## config.mk

```make
export PLATFORM = ihp-sg13g2
export DESIGN_NAME = uart_tx_arbiter
export DESIGN_NICKNAME = d
export VERILOG_FILES = /design/src/rtl/uart_tx_arbiter.sv
export SDC_FILE = /design/constraint.sdc
export NUM_CORES = 1
export LEC_CHECK = 0
export BUFFER_PORTS_ARGS = -buffer_cell sg13g2_buf_1
export CORE_AREA = 18 18 89 92
export DETAILED_ROUTE_END_ITERATION = 8
export DIE_AREA = 0 0 107 110
export GPL_TIMING_DRIVEN = 1
export PLACE_DENSITY = 0.8
export SLEW_MARGIN = 20
export SYNTH_ARGS = -nofsm -noshare
export SYNTH_HDL_FRONTEND = slang
export SYNTH_SLANG_ARGS = --single-unit
```

## constraint.sdc

```tcl
create_clock -name clk -period 1.25 [get_ports clk]
set_input_delay 0.3125 -clock clk [delete_from_list [all_inputs] [get_ports clk]]
set_output_delay 0.3125 -clock clk [all_outputs]
set_load 0.005 [all_outputs]
```

## src/rtl/uart_tx_arbiter.sv

```systemverilog
// Round-robin arbiter that funnels byte requests from NUM_REQ sources onto one
// UART tx line, framing each accepted byte as 8N1 and stepping on baud_tick.
module uart_tx_arbiter #(
    parameter int NUM_REQ = 4,
    parameter int ID_W    = 2
) (
    input  logic                   clk,
    input  logic                   reset,
    input  logic                   baud_tick,
    input  logic [NUM_REQ-1:0]     req_valid,
    input  logic [8*NUM_REQ-1:0]   req_data,
    output logic [NUM_REQ-1:0]     req_ready,
    output logic                   tx,
    output logic                   busy,
    output logic [ID_W-1:0]        grant_id
);

    typedef enum logic [2:0] {
        S_IDLE,
        S_SYNC,
        S_START,
        S_DATA,
        S_STOP
    } state_e;

    state_e          state_q, state_d;
    logic [2:0]      bit_cnt_q, bit_cnt_d;
    logic [ID_W-1:0] last_grant_q, last_grant_d;
    logic [ID_W-1:0] grant_id_q, grant_id_d;
    logic [7:0]      data_q, data_d;
    logic            tx_q, tx_d;

    logic [7:0]      req_bytes [NUM_REQ];
    logic            found;
    logic [ID_W-1:0] winner;
    logic            accept;

    for (genvar g = 0; g < NUM_REQ; g++) begin : g_unpack
        assign req_bytes[g] = req_data[8*g +: 8];
    end

    // Search ascends from the requester after the previous winner, with wrap.
    always_comb begin : arbiter
        int              idx;
        logic [ID_W-1:0] idx_w;
        // NOTE: every signal written here gets a default first so no path leaves it unassigned (no latch).
        found     = 1'b0;
        winner    = '0;
        idx       = 0;
        idx_w     = '0;
        req_ready = '0;
        for (int k = 0; k < NUM_REQ; k++) begin
            idx   = (int'(last_grant_q) + 1 + k) % NUM_REQ;
            idx_w = ID_W'(idx);
            if (!found && req_valid[idx_w]) begin
                found  = 1'b1;
                winner = idx_w;
            end
        end
        accept = !reset && found &&
                 (state_q == S_IDLE || (state_q == S_STOP && baud_tick));
        if (accept) begin
            req_ready[winner] = 1'b1;
        end
    end

    always_comb begin : next_state
        state_d      = state_q;
        bit_cnt_d    = bit_cnt_q;
        last_grant_d = last_grant_q;
        grant_id_d   = grant_id_q;
        data_d       = data_q;
        tx_d         = tx_q;

        if (accept) begin
            data_d       = req_bytes[winner];
            last_grant_d = winner;
            grant_id_d   = winner;
        end

        case (state_q)
            S_IDLE: begin
                tx_d = 1'b1;
                if (accept) begin
                    state_d = S_SYNC;
                end
            end
            S_SYNC: begin
                // Waits for the first tick strictly after the accept cycle.
                if (baud_tick) begin
                    tx_d    = 1'b0;
                    state_d = S_START;
                end
            end
            S_START: begin
                if (baud_tick) begin
                    tx_d      = data_q[0];
                    bit_cnt_d = 3'd0;
                    state_d   = S_DATA;
                end
            end
            S_DATA: begin
                if (baud_tick) begin
                    if (bit_cnt_q != 3'd7) begin
                        bit_cnt_d = bit_cnt_q + 3'd1;
                        tx_d      = data_q[bit_cnt_q + 3'd1];
                    end else begin
                        tx_d    = 1'b1;
                        state_d = S_STOP;
                    end
                end
            end
            S_STOP: begin
                if (baud_tick) begin
                    if (accept) begin
                        tx_d    = 1'b0;
                        state_d = S_START;
                    end else begin
                        tx_d    = 1'b1;
                        state_d = S_IDLE;
                    end
                end
            end
            default: begin
                tx_d    = 1'b1;
                state_d = S_IDLE;
            end
        endcase
    end

    // NOTE: state registers use non-blocking assignments so every flop samples pre-edge values.
    always_ff @(posedge clk or posedge reset) begin
        if (reset) begin
            state_q      <= S_IDLE;
            bit_cnt_q    <= 3'd0;
            last_grant_q <= ID_W'(NUM_REQ - 1);
            grant_id_q   <= '0;
            // NOTE: the byte register is cleared too, so an aborted frame leaves no stale data.
            data_q       <= 8'h00;
            tx_q         <= 1'b1;
        end else begin
            state_q      <= state_d;
            bit_cnt_q    <= bit_cnt_d;
            last_grant_q <= last_grant_d;
            grant_id_q   <= grant_id_d;
            data_q       <= data_d;
            tx_q         <= tx_d;
        end
    end

    assign tx       = tx_q;
    assign busy     = (state_q != S_IDLE);
    assign grant_id = grant_id_q;

endmodule
```

==> results.toml, run 1 <==
[sta]
hold_slack_ps = 298
rsz0062_at_grt = "yes"
fin_tns_setup_ps = -532
finClkSkew_ps = 3.89
timing.final.crit_share_pct = 109
tightest_slew_ps = 212
hold_viol = 0
layout_min_cycle_time_ps = 1360
fin_ws_ps = -112
drv_slew = 0
maxClockFrequency_mhz = 734
setup_viol = 5
slew-limit-headroom_pct = 91.5
drv_fanout = 0

[clock_tree]
cts_root_buf = "buf_4"
clkTransAtPathRegs_ps = 40
cts_buffers = 5
cts_tree = "built"
cts.path.max_buffers = 2
numClockSinks = 19
clock_latency_ps = 190
htreeDepth = 2
ctsHoldBuffers = 0

[synth]
syn_area_per_cell_um2 = 14.4
synth_top_flop_cell = "dfrbpq_1"
synth_cells = 156
ys_types = 21
synth_seq_cells = 19
syn_area_mm2 = 0.00224
mappedNetlistNets = 195
yosysWarnings = 1
yosysMostFrequentCell = "a21oi_1"
synth_common_cells = "a21oi_1, nor2_1, nand2_1"
yosys.area.top_type = "dfrbpq_1"
synth_area_leaders = "dfrbpq_1, a21oi_1, nor2_1"
synth_top_area_share_pct = 41.6
ys_seq_area_share_pct = 41.6

[drt]
postRouteAntennaNets = 0
dr.pass1.iters = 4
wl_per_cell_um = 21.8
wl_um = 5620
vias_per_cell = 5.65
post-route-drc-count = 0
vias = 1457
drtIter0Drc = 129

[die]
core_mm2 = 0.00507
taps = 0
die_h_um = 110
start_util_pct = 44.2
die_w_um = 107
std_cell_rows = 19
die-area_mm2 = 0.0118
ioPinCount = 47

[final_layout]
fillers = 261
register_area_um2 = 936
antenna_cells = 0
multi_input_area_mm2 = 0.00128
final_core_utilization_pct = 64.1
syn_to_final_growth_pct = 45.0
design_area_mm2 = 0.00325
drive_gt1_share_pct = 19.8
final_nets = 298

[grt]
grt_pass1_wl_um = 8570
antenna_found_initial = 0
grt_use_total_pct = 6.51
grt-ovfl-total = 0
grt_pass1_vias = 1469
grt_max_degree = 9

[pwr]
power_frac_seq_pct = 45.2
combPwrFrac_pct = 45.6
power_density_mw_per_mm2 = 920
swShare_pct = 29.9
p_clk_share_pct = 9.2
ir_worst_vdd_mv = 9.98
p_leak_nw = 135
intPower_w = 0.00210
switchingPower_w = 0.000892

[setup_path]
rrSetupSlack_ps = -90
r2r_end = "last_grant_q[1]"
reg2reg_from = "last_grant_q[0]"
worst_ep_required_time_ps = 940
critPathKind = "flop to output pin"
setup.worst_path.start = "state_q[0]"
path_max_fanout = 3
worstRegToRegCells = 12
start_kind = "flop"
worst_ep_arrival_time_ps = 1050
critPathCaptureType = "output pin"

[place]
pre_cts_ws_ps = -163
dpl.hpwl_um = 3980
routabilityCongestion = 0.573
io_buffers = 46
place_area_mm2 = 0.00279

[status]
violations = "setup timing"
outcome = "finished, violations left"

[min_path]
worstHoldPathCells = 3
holdPathEnd = "data_q[3]"
hp-start = "req_data[27]"
hp-class = "input pin to flop"

[job]
maxCapViolations = 0
[cell type report]
cell class                      count  area share (%)
Inverter                            6            1.01
Clock inverter                      1           0.168
Multi-Input combinational cell    123            39.3
Clock buffer                        5            2.24
Sequential cell                    19            28.8
Timing Repair Buffer              104            28.5
[kinds of logic (layout without fill, tap and decap cells)]
| logic type | after synthesis | count (layout) | share of synthesized area (%) |
|---|---|---|---|
| simple gates | 66 | 66 | 24.1 |
| mux | 7 | 7 | 6.56 |
| buf+inv | 14 | 116 | 4.86 |
| compound gates | 50 | 50 | 22.9 |
| flops | 19 | 19 | 41.6 |
[through the flow]
step	instances	power (W)
floorplan	156	0.00202
global placement	229	0.00230
detailed placement	229	0.00234
CTS	256	0.00273
global route	258	0.00319
finish	258	0.00299
[cell usage in the layout, fill, tap and decap left out]
cell type,n
buf_1,78
a21oi_1,23
nor2_1,18
nand2_1,18
buf_2,17
dfrbpq_1,16
a221oi_1,10
o21ai_1,9
buf_8,8
a21oi_2,7
inv_1,7
mux2_1,6
buf_4,6
and2_1,5
nor2b_1,5
or2_1,4
nor2_2,4
nand2b_1,3
nand3_1,3
dfrbpq_2,3
nand2_2,2
nor4_2,2
a21o_1,1
and3_2,1
nand2b_2,1
mux4_1,1
[routing by layer]
| layer | global-route usage, % | vias to the layer above | wire length (µm) |
|---|---|---|---|
| Metal5 | 0 | - | 0 |
| Metal4 | 0 | 0 | 155 |
| Metal3 | 11.0 | 29 | 2570 |
| Metal2 | 15.4 | 654 | 2890 |
| Metal1 | - | 774 | - |
[timing repair]
| item | in CTS | in global routing |
|---|---|---|
| setup buffers | 21 | 14 |
| resized for setup | 13 | 33 |
| pin swaps | 8 | 11 |
| endpoints found under the setup margin | 4 | 18 |
[registers in the layout, summed over array words and instances, names as in the netlist]
register,flops
bit_cnt_q,3
tx,1
last_grant_q,2
data_q,8
grant_id,2
state_q,3
[worst max-delay path, cell delays in order (launching register included)]
cell	delay (ps)
dfrbpq_2	190
or2_1	110
nor4_2	200
buf_1	120
nand2b_2	100
nor2_2	70
buf_2	80
[power groups by stage]
stage | Sequential, W | Clock (W) | Combinational (W)
6_report | 0.00135 | 0.000276 | 0.00136
4_1_cts | 0.00135 | 0.000281 | 0.00110
3_3_place_gp | 0.00136 | 0 | 0.000947
5_1_grt | 0.00138 | 0.000311 | 0.00150
2_1_floorplan | 0.00133 | 0 | 0.000690
3_5_place_dp | 0.00136 | 0 | 0.000979
[how the worst max path moves through the flow]
stage              endpoint  cells past startpoint  slack (ps)
6_report       req_ready[1]                      6        -110
5_1_grt        req_ready[1]                      6        -200
4_1_cts        req_ready[1]                      5         -60
3_5_place_dp      data_q[0]                      7        -160
3_3_place_gp      data_q[2]                      7        -110
2_1_floorplan  req_ready[2]                      5          -6
No activity file was read; power rests on OpenSTA's default activity.
==> run 2, diff against run 1 <==
- PLACE_DENSITY: 0.8 -> default
- PLACE_DENSITY_LB_ADDON: default -> 0.3
==> run 2 against run 1 <==
Effect of this change:
- the run still ends with setup timing unresolved
- clock power grew 4%
- largest power group unchanged
- hold slack lost 1.8 ps
- via count grew 1.8%
- flip-flop and latch count is the same
- clock skew shrank 2.1 ps
- first-iteration DRC count shrank 29%
- setup slack lost 89 ps
- die area is the same
- register-to-register slack gained 20 ps
==> results.toml, run 2 (synthesis results as in run 1) <==
[die]
die_h_um = 110
start_util_pct = 44.2
taps = 0
die-area_mm2 = 0.0118
die_w_um = 107
core_mm2 = 0.00507
std_cell_rows = 19
ioPinCount = 47

[setup_path]
worst-path-buf-inv = 3
crit_family = "compound AO/OA/AOI/OAI gates"
cpPeakStageDelay_ps = 260
worst_ep_required_time_ps = 940
critPathCaptureType = "output pin"
worst_ep_arrival_time_ps = 1140
start_kind = "input pin"
path_cells = "buf_2 -> a21oi_2 -> a221oi_1 -> buf_1 -> nand2b_2 -> nor2_2 -> buf_2"
cp_slowest_cell = "a221oi_1"
path_max_fanout = 6
path_common_cell = "buf_2"
critPathKind = "input pin to output pin"

[clock_tree]
clkTransAtPathRegs_ps = 40
clock_latency_ps = 190
cts.path.max_buffers = 2
htreeDepth = 2
cts_tree = "built"
cts_buffers = 5
ctsHoldBuffers = 0
numClockSinks = 19
cts_root_buf = "buf_4"

[sta]
hold_viol = 0
maxClockFrequency_mhz = 689
finClkSkew_ps = 1.82
fin_tns_setup_ps = -1160
drv_fanout = 0
layout_min_cycle_time_ps = 1450
slew-limit-headroom_pct = 89.1
tightest_slew_ps = 273
fin_ws_ps = -201
timing.final.crit_share_pct = 116
rsz0062_at_grt = "yes"
setup_viol = 13
drv_slew = 0

[place]
place_area_mm2 = 0.00275
dpl.hpwl_um = 4300
routabilityCongestion = 0.585
io_buffers = 46
pre_cts_ws_ps = -196

[grt]
grt_pass1_wl_um = 9540
grt_max_degree = 9
antenna_found_initial = 0
grt_use_total_pct = 7.38
grt_pass1_vias = 1493
grt-ovfl-total = 0

[drt]
drtIter0Drc = 92
routedLengthmetal2_um = 3160
dr.pass1.iters = 4
wl_metal3_um = 2540
wl_metal4_um = 200
wl_um = 5900
vias = 1483
wl_per_cell_um = 23.5
postRouteAntennaNets = 0
post-route-drc-count = 0
vias_per_cell = 5.91

[final_layout]
final_nets = 291
fillers = 257
multi_input_area_mm2 = 0.00131
layout_common_cells = "buf_1, nand2_1, nor2_1, a21oi_1, dfrbpq_1"
drive_gt1_share_pct = 22.3
largestRegisters = "data_q (8), bit_cnt_q (3), state_q (3)"
mostFrequentLayoutCell = "buf_1"
antenna_cells = 0
design_area_mm2 = 0.00331
top_register = "data_q"
largest_register_ffs = 8
register_area_um2 = 936
syn_to_final_growth_pct = 48.0

[status]
violations = "setup timing"
outcome = "finished, violations left"

[pwr]
p_leak_nw = 134
ir_worst_vdd_mv = 7.71
power_density_mw_per_mm2 = 934

[job]
maxCapViolations = 0

[min_path]
hp-class = "input pin to flop"
## run 2: changes by cell type in the layout (fill, tap and decap cells not counted), sizes merged
cell	before	now
buf	109	102
## run 2: report_power, final
part | switching (W) | total, W | internal (W)
clock network | 0.000137 | 0.000287 | 0.000149
registers | 0.000143 | 0.00137 | 0.00123
logic | 0.000654 | 0.00144 | 0.000787
## run 2: worst register-to-register path: stages, from the launching register on
cell and delay (ps):
dfrbpq_2 220, a21oi_2 80, a221oi_1 260, buf_1 130
buf_1 70, buf_1 60, buf_1 60, buf_1 80
buf_1 70, buf_1 60, buf_2 70, a21oi_2 50
## run 2: cell type report
class / instances / share of cell area [%]
inverter: 6 / 0.986
sequential: 19 / 28.3
timing repair buffer: 97 / 28.9
clock inverter: 1 / 0.164
clock buffer: 5 / 2.19
multi-input combinational: 123 / 39.5
## run 2: worst paths after layout
path	endpoint	cells after the start	from	slack [ps]
setup reg to reg	last_grant_q[1]	11	last_grant_q[0]	-70
hold reg to reg	grant_id[1]	2	grant_id[1]	320
min in group asynchronous	last_grant_q[0]	3	reset	480
max in group asynchronous	data_q[1]	4	reset	480
setup / recovery	req_ready[0]	7	req_valid[3]	-200
hold / removal	data_q[0]	3	req_data[24]	300
## run 2: metal layers
layer   up-vias  track usage, %  share of wire (%)
Metal1      759               -                  -
Metal2      677            19.5                 54
Metal3       47            10.6                 43
Metal4        0           0.359                3.4
Metal5        -               0                  0
## run 2: through the flow
step	instances	utilization, %	hold slack [ps]	power, W
2_1_floorplan	156	-	284	0.00202
3_3_place_gp	224	54.2	288	0.00228
3_5_place_dp	224	54.2	290	0.00232
4_1_cts	251	61.3	293	0.00282
5_1_grt	251	65.4	291	0.00330
6_report	251	65.4	296	0.00309
## run 2: repair_timing
action | in CTS | in global routing
pin swaps | 10 | 19
setup buffers | 22 | 6
endpoints found under the setup margin | 7 | 16
gates resized for setup | 27 | 30
==> run 3, diff against run 2 <==
- clock period: 1.25 -> 1.29 ns (I/O delays scaled with it)
==> run 3 against run 2 <==
Effect of this change:
- clock power fell by 5%
- utilization fell by 6.8 points
- flip-flop and latch count did not move
- global-route usage fell by 1.1 points
- setup slack improved by 160 ps
- the run still ends with setup timing unresolved
- clock-buffer cell count did not move
- sequential share of layout area rose by 3.4 points
- critical endpoint is now req_ready[2]
- routed wire length fell by 16%
- cell area fell by 10%
- via count fell by 7.8%
- clock skew rose by 0.84 ps
- die area did not move
==> results.toml, run 3 (synthesis results as in run 1) <==
[clock_tree]
cts_buffers = 5
cts_tree = "built"
cts.path.max_buffers = 2
clkTransAtPathRegs_ps = 40
numClockSinks = 19
cts_root_buf = "buf_4"
htreeDepth = 2
clock_latency_ps = 190
ctsHoldBuffers = 0

[die]
core_mm2 = 0.00507
die_h_um = 110
ioPinCount = 47
taps = 0
die_w_um = 107
std_cell_rows = 19
die-area_mm2 = 0.0118
start_util_pct = 44.2

[pwr]
ir_worst_vdd_mv = 13.4
p_leak_nw = 145
p_total_w = 0.00262
power_density_mw_per_mm2 = 883

[final_layout]
register_area_um2 = 938
largestRegisters = "data_q (8), bit_cnt_q (3), state_q (3)"
syn_to_final_growth_pct = 32.5
final_nets = 277
drive_gt1_share_pct = 13.1
design_area_mm2 = 0.00297
antenna_cells = 0
multi_input_area_mm2 = 0.00123
final_core_utilization_pct = 58.5
mostFrequentLayoutCell = "buf_1"
layout_common_cells = "buf_1, a21oi_1, nand2_1, nor2_1, dfrbpq_1"
top_register = "data_q"
largest_register_ffs = 8
fillers = 294

[setup_path]
reg2reg_from = "last_grant_q[0]"
start_kind = "flop"
worst_ep_required_time_ps = 970
critPathCaptureType = "output pin"
critPathKind = "flop to output pin"
crit_end = "req_ready[2]"
path_max_fanout = 4
rrSetupSlack_ps = 50
setup.worst_path.start = "state_q[1]"
worstRegToRegCells = 7
r2r_end = "data_q[1]"
worst_ep_arrival_time_ps = 1010

[drt]
dr.pass1.iters = 4
postRouteAntennaNets = 0
wl_per_cell_um = 20.9
drtIter0Drc = 121
wl_um = 4950
vias_per_cell = 5.77
vias = 1368
post-route-drc-count = 0

[sta]
layout_min_cycle_time_ps = 1330
setup_viol = 4
fin_tns_setup_ps = -108
fin_ws_ps = -40.8
tightest_slew_ps = 242
slew-limit-headroom_pct = 90.3
drv_slew = 0
drv_fanout = 0
finClkSkew_ps = 2.66
rsz0062_at_grt = "yes"
hold_viol = 0
timing.final.crit_share_pct = 103
maxClockFrequency_mhz = 751

[min_path]
hp-class = "flop to flop"

[status]
outcome = "finished, violations left"
violations = "setup timing"

[job]
maxCapViolations = 0

[place]
place_area_mm2 = 0.00270
io_buffers = 46
routabilityCongestion = 0.574
dpl.hpwl_um = 3880

[grt]
antenna_found_initial = 0
grt_pass1_wl_um = 8290
grt_max_degree = 9
grt-ovfl-total = 0
grt_pass1_vias = 1395
grt_use_total_pct = 6.27
run 3: changes by cell type in the layout (fill, tap and decap cells not counted), sizes merged:
cell	previous run	this run
buf	102	88
run 3: how the worst min path moves through the flow:
stage          slack (ps)         start     endpoint  depth (start not counted)
6_report              300   grant_id[1]  grant_id[1]                          2
5_1_grt               310  req_data[30]    data_q[6]                          3
4_1_cts               300  req_data[24]    data_q[0]                          3
3_5_place_dp          290   grant_id[0]  grant_id[0]                          2
3_3_place_gp          290   grant_id[1]  grant_id[1]                          2
2_1_floorplan         280     data_q[6]    data_q[6]                          2
run 3: power by group:
group          total, W  switching (W)  internal (W)
logic           0.00104       0.000513      0.000524
clock network  0.000273       0.000128      0.000145
registers       0.00131       0.000119       0.00119
total           0.00262       0.000760       0.00186
run 3: per-layer routing:
layer	vias up	wire length (µm)	track usage [%]
Metal3	30	2340	10.2
Metal4	2	99	0
Metal2	607	2510	15.3
Metal1	729	-	-
Metal5	-	1	0
run 3: timing repair:
action / CTS / global route
resized for setup: 13 / 18
endpoints found under the setup margin: 4 / 9
endpoints found under the hold margin: 0 / 0
pin swaps: 10 / 8
setup buffers: 5 / 6
run 3: through the flow:
stage / hold slack, ps / setup WS, ps / instances
after detailed placement: 291 / -171 / 222
after CTS: 301 / -48.1 / 233
after floorplan: 284 / 4.27 / 156
after global placement: 288 / -88.6 / 222
after global routing: 305 / -114 / 237
final: 303 / -40.8 / 237
run 3: worst max-delay path: stages (launching register included):
cell	delay (ps)
dfrbpq_2	190
or2_1	110
nor4_2	220
nand2_2	120
nor2_1	80
buf_2	100
run 3: final cells by class:
type	count	area share, %
Clock inverter	1	0.183
Inverter	6	1.10
Timing Repair Buffer	83	23.2
Sequential cell	19	31.6
Clock buffer	5	2.45
Multi-Input combinational cell	123	41.5
